$ cat src/rtl/mat_mul_seq.sv
// Sequencer for an I x J by J x K float matrix product built around one shared,
// fixed-latency external vec_dot unit. Elements are moved bit-exact; no arithmetic here.
module mat_mul_seq #(
    parameter int EXP_WIDTH  = 8,
    parameter int FRAC_WIDTH = 23,
    parameter int I          = 4,
    parameter int J          = 4,
    parameter int K          = 4,
    parameter int DOT_LAT    = 2,
    localparam int W         = 1 + EXP_WIDTH + FRAC_WIDTH
) (
    input  logic               clk,
    input  logic               rst_n,
    input  logic               in_valid,
    output logic               in_ready,
    input  logic [I*J*W-1:0]   lhs,
    input  logic [J*K*W-1:0]   rhs,
    output logic [J*W-1:0]     dot_lhs,
    output logic [J*W-1:0]     dot_rhs,
    input  logic [W-1:0]       dot_res,
    output logic               out_valid,
    input  logic               out_ready,
    output logic [I*K*W-1:0]   res,
    output logic               busy
);

    // state | meaning
    // IDLE  | waiting for operand handshake
    // ISSUE | one row/column pair presented to vec_dot per cycle
    // DRAIN | waiting for the last in-flight product to return
    // DONE  | result matrix presented, waiting for consumer
    typedef enum logic [1:0] {IDLE, ISSUE, DRAIN, DONE} state_t;

    localparam int NE = I * K;
    localparam int NW = $clog2(NE + 1);

    state_t            state, state_nxt;
    logic [I*J*W-1:0]  lhs_q;
    logic [J*K*W-1:0]  rhs_q;
    logic [NW-1:0]     n_q;
    logic              pv_q [DOT_LAT];
    logic [NW-1:0]     pn_q [DOT_LAT];

    logic [I*J*W-1:0]  src_lhs;
    logic [J*K*W-1:0]  src_rhs;
    logic [NW-1:0]     sel_n;
    logic [J*W-1:0]    row_sel, col_sel;
    logic              load_ops, last_issue, cap_en;
    logic [NW-1:0]     cap_n;

    assign last_issue = (n_q == NW'(NE - 1));
    assign cap_en     = pv_q[DOT_LAT-1];
    assign cap_n      = pn_q[DOT_LAT-1];
    assign in_ready   = (state == IDLE);
    assign out_valid  = (state == DONE);
    assign busy       = (state != IDLE);

    always_ff @(posedge clk) begin
        if (!rst_n) state <= IDLE;
        else        state <= state_nxt;
    end

    always_comb begin
        state_nxt = state;
        case (state)
            IDLE:    if (in_valid) state_nxt = ISSUE;
            ISSUE:   if (last_issue) state_nxt = DRAIN;
            DRAIN:   if (cap_en && cap_n == NW'(NE - 1)) state_nxt = DONE;
            DONE:    if (out_ready) state_nxt = IDLE;
            default: state_nxt = IDLE;
        endcase
    end

    // Operands are registered one cycle ahead, so index 0 is loaded straight from the
    // input ports on the accepting edge and later indices from the captured copies.
    always_comb begin
        load_ops = 1'b0;
        sel_n    = '0;
        src_lhs  = lhs_q;
        src_rhs  = rhs_q;
        row_sel  = '0;
        col_sel  = '0;
        if (state == IDLE) begin
            load_ops = in_valid;
            src_lhs  = lhs;
            src_rhs  = rhs;
        end else if (state == ISSUE && !last_issue) begin
            load_ops = 1'b1;
            sel_n    = n_q + NW'(1);
        end
        for (int e = 0; e < NE; e++) begin
            if (sel_n == NW'(e)) begin
                for (int j = 0; j < J; j++) begin
                    row_sel[j*W +: W] = src_lhs[((e / K) * J + j)*W +: W];
                    col_sel[j*W +: W] = src_rhs[(j * K + (e % K))*W +: W];
                end
            end
        end
    end

    always_ff @(posedge clk) begin
        if (!rst_n) begin
            lhs_q   <= '0;
            rhs_q   <= '0;
            n_q     <= '0;
            dot_lhs <= '0;
            dot_rhs <= '0;
            res     <= '0;
            for (int d = 0; d < DOT_LAT; d++) begin
                pv_q[d] <= 1'b0;
                pn_q[d] <= '0;
            end
        end else begin
            if (state == IDLE && in_valid) begin
                lhs_q <= lhs;
                rhs_q <= rhs;
                n_q   <= '0;
            end else if (state == ISSUE) begin
                n_q <= n_q + NW'(1);
            end
            if (load_ops) begin
                dot_lhs <= row_sel;
                dot_rhs <= col_sel;
            end
            // Stage 0 tags the product on display this cycle; after DOT_LAT stages its
            // result is on dot_res.
            pv_q[0] <= (state == ISSUE);
            pn_q[0] <= n_q;
            for (int d = 1; d < DOT_LAT; d++) begin
                pv_q[d] <= pv_q[d-1];
                pn_q[d] <= pn_q[d-1];
            end
            if (cap_en) begin
                for (int e = 0; e < NE; e++) begin
                    if (cap_n == NW'(e)) res[e*W +: W] <= dot_res;
                end
            end
        end
    end

endmodule

$ cat config.mk
export PLATFORM = asap7
export DESIGN_NAME = mat_mul_seq
export DESIGN_NICKNAME = d
export VERILOG_FILES = /design/src/rtl/mat_mul_seq.sv
export SDC_FILE = /design/constraint.sdc
export NUM_CORES = 2
export LEC_CHECK = 0
export BUFFER_PORTS_ARGS = -buffer_cell BUFx2_ASAP7_75t_R
export CORE_AREA = 1 1 62.3 62.5
export CORNER = BC
export DETAILED_ROUTE_END_ITERATION = 8
export DIE_AREA = 0 0 63.3 63.5
export MAX_ROUTING_LAYER = M5
export PLACE_DENSITY = 0.57
export SYNTH_ARGS = -nofsm -noshare
export SYNTH_HDL_FRONTEND = slang
export SYNTH_SLANG_ARGS = --single-unit
$ cat constraint.sdc
# times in ps, capacitances in fF
create_clock -name clk -period 630 [get_ports clk]
set_input_delay 0 -clock clk [delete_from_list [all_inputs] [get_ports clk]]
set_output_delay 0 -clock clk [all_outputs]
set_load 2 [all_outputs]
==> qor.yml <==
synth:
  avgSynthCellArea_um2: 0.1267
  netlist-cell-type-count: 35
  synthTopCellsByArea: "DFFHQNx1 37%, OA211x2 19%, NAND2x1 13%"
  synth_top_area_share_pct: 36.55
  synth_top_area_cell: "DFFHQNx1"
  synth_commonest_cells: "2373 x OA211x2, 2090 x NAND2x1, 1811 x DFFHQNx1"
  ys_seq_elements: 1811
  synth_flop_cell: "DFFHQNx1"
  async_flop_share_pct: 0
  yosysMostFrequentCell: "OA211x2"
  syn-num-nets: 12465
  syn_area_mm2: 0.001445
  ys_seq_area_share_pct: 36.55
  ys.warnings.count: 1
  synthCells: 11405
die:
  start_util_pct: 38.50
  die_y_um: 63.50
  die_w_um: 63.30
  ios: 1831
  dieArea_mm2: 0.004020
  core_region_area_mm2: 0.003753
  rows: 227
setup_path:
  crit_required_ps: 724
  reg2regPathDepth: 10
  arrival_ps: 640
  cp_max_fo: 58
  r2r-end: "dot_rhs[115]"
  end_kind: "register"
  critPathKind: "reg2reg"
  start_kind: "register"
  r2r_slack_ps: 85
  r2r_start: "n_q[4]"
place:
  gp_congestion: 0.6975
  dpl.cell_count: 12837
  place_ws_ps: 147.2
  dp_hpwl_um: 38210
  portBuffers: 1830
global_route:
  grt-ovfl-total: 0
  grt_pass1_wl_um: 79800
  grt_max_degree: 213
  grt_usage_pct: 21.08
  grt_pass1_vias: 117671
cts:
  cts_tree: "done"
  cts_buffers: 106
  htreeDepth: 3
  cts.repair.resized: 0
  root_buffer: "BUFx16f"
  clkSinkCount: 1811
  clockBufferDepth: 4
  insertion_delay_ps: 103
  path_clk_slew_ps: 17
drt:
  vias_per_cell: 8.383
  drc: 0
  num_vias: 157374
  wl_m3_um: 30420
  wirelength_um: 62880
  dr.pass1.iters: 7
  drt-m2-wl_um: 20030
  drt-initial-drc-count: 4641
  ant_nets: 0
  m4_length_um: 9098
  routedWlPerCell_um: 3.349
hold_path:
  holdPathStages: 5
  min_path_type: "in2reg"
  hp-start: "lhs[418]"
  whs_endpoint: "lhs_q[418]"
cells_and_area:
  stdcell_count: 18772
  n_antenna_cell: 0
  fin_nets: 19064
  area_growth_pct: 38.99
  utilization_pct: 53.51
  drive_above_1_share_pct: 63.10
pwr:
  p_per_area_mw_per_mm2: 6528
  vdd_ir_drop_max_mv: 3.890
  leakage_uw: 1.328
job:
  cap_viol_max_count: 0
run_status:
  status: "finished with violations"
  violations: "hold timing, slew limit"
timing:
  drv_slew: 359
  rsz0062_at_grt: "false"
  setup_tns_ps: 0
  max_freq_mhz: 1834
  worst_slack_ps: 84.76
  worst_pin_slew_ps: 507.8
  period_share_pct: 86.55
  maxSlewHeadroom_pct: -58.70
  finalCriticalPeriod_ps: 545.2
  fin_skew_ps: 12.48
  whs_ps: -45.26
  timing_hold_violations_final: 738
  setup_viol: 0
-- sequential cells by signal, indices dropped and copies added (netlist names) --
register and flops:
dot_lhs 128, dot_rhs 128, lhs_q 512, n_q 5, pn_q 10, pv_q 2
res 512, rhs_q 512, state 2
-- critical path: stages, from the launching register on --
cell,delay [ps]
DFFHQNx1,73
INVx1,49
OR5x2,82
NOR2x2,75
BUFx6f,33
AO221x1,55
AOI21x1,8
OR3x1,20
AO21x1,15
AO32x1,20
BUFx2,13
-- report_power, final --
part	total [uW]	internal (uW)	leakage, uW	switching, uW
logic	3630	2000	0.973	1640
registers	4960	4740	0.293	221
clock network	4520	2750	0.0611	1770
-- worst max path at each step --
stage,startpoint,to,slack [ps],cells after the start
2_1_floorplan,n_q[3],dot_lhs[0],325,11
3_3_place_gp,n_q[1],dot_lhs[111],160,8
3_5_place_dp,state[0],dot_lhs[105],147,7
4_1_cts,n_q[1],dot_lhs[104],157,9
5_1_grt,n_q[4],dot_rhs[115],92,10
6_report,n_q[4],dot_rhs[115],85,10
-- cell usage in the layout (no fill, tap or decap), types with 5 or more instances in the layout --
| cell | Yosys | final |
|---|---|---|
| BUFx24 | 0 | 110 |
| INVx3 | 0 | 20 |
| OA221x2 | 5 | 5 |
| NAND2x2 | 0 | 6 |
| AO22x1 | 120 | 120 |
| OAI21x1 | 22 | 22 |
| BUFx4f | 10 | 17 |
| OR5x1 | 119 | 117 |
| AO221x1 | 180 | 180 |
| AND4x2 | 0 | 5 |
| AND4x1 | 16 | 11 |
| AND3x1 | 34 | 34 |
| BUFx3 | 12 | 90 |
| AOI221x1 | 5 | 5 |
| OA211x2 | 2373 | 2373 |
| OR4x1 | 24 | 18 |
| BUFx16f | 0 | 14 |
| OA22x2 | 84 | 84 |
| OA31x2 | 43 | 43 |
| NAND2x1 | 2090 | 2084 |
| AO21x1 | 838 | 837 |
| BUFx6f | 3 | 69 |
| BUFx2 | 1217 | 7578 |
| AO32x1 | 91 | 91 |
| OR4x2 | 0 | 6 |
| BUFx12 | 0 | 16 |
| OAI22x1 | 29 | 29 |
| AOI21x1 | 62 | 62 |
| AO222x2 | 18 | 18 |
| AND2x2 | 120 | 119 |
| OA21x2 | 556 | 556 |
| OR3x1 | 147 | 137 |
| NOR2x1 | 308 | 307 |
| OA222x2 | 141 | 141 |
| OR2x2 | 112 | 112 |
| OR3x2 | 0 | 10 |
| INVx1 | 805 | 804 |
| DFFHQNx1 | 1811 | 1811 |
-- layout make-up --
| cell class | count | area (um^2) |
|---|---|---|
| clock buffer | 162 | 57.08 |
| clock inverter | 31 | 4.943 |
| fill | 17904 | 1745 |
| inverter | 806 | 35.28 |
| multi-input combinational | 7546 | 791.3 |
| sequential | 1811 | 528.1 |
| tap | 683 | 19.92 |
| timing repair buffer | 7733 | 571.8 |
-- layer usage --
| metal | vias to the layer above | part of all wire [%] | GRT usage (%) |
|---|---|---|---|
| M7 | - | 0 | - |
| M6 | 0 | 0 | - |
| M5 | 0 | 5.3 | 4.661 |
| M4 | 2681 | 14 | 5.175 |
| M3 | 15833 | 48 | 32.49 |
| M2 | 84527 | 32 | 36.79 |
| M1 | 54333 | - | - |
-- through the flow --
step           power, uW  cell area (um^2)
2_1_floorplan       7041              1445
3_3_place_gp        7622              1526
3_5_place_dp        7638              1527
4_1_cts            12460              1779
5_1_grt            13310              2008
6_report           13110              2008
-- what timing repair did --
item                      in CTS  in global routing
setup buffers                  0                  0
hold endpoints to repair    1799               1799
hold buffers                2607               3131
-- logic make-up after synthesis --
group | after synthesis | synth area share [%]
flops | 1811 | 36.55
xor+xnor | 4 | 0.04540
buf+inv | 2048 | 8.764
compound gates | 4567 | 36.34
simple gates | 2975 | 18.30
(Power assumes the default switching activity.)
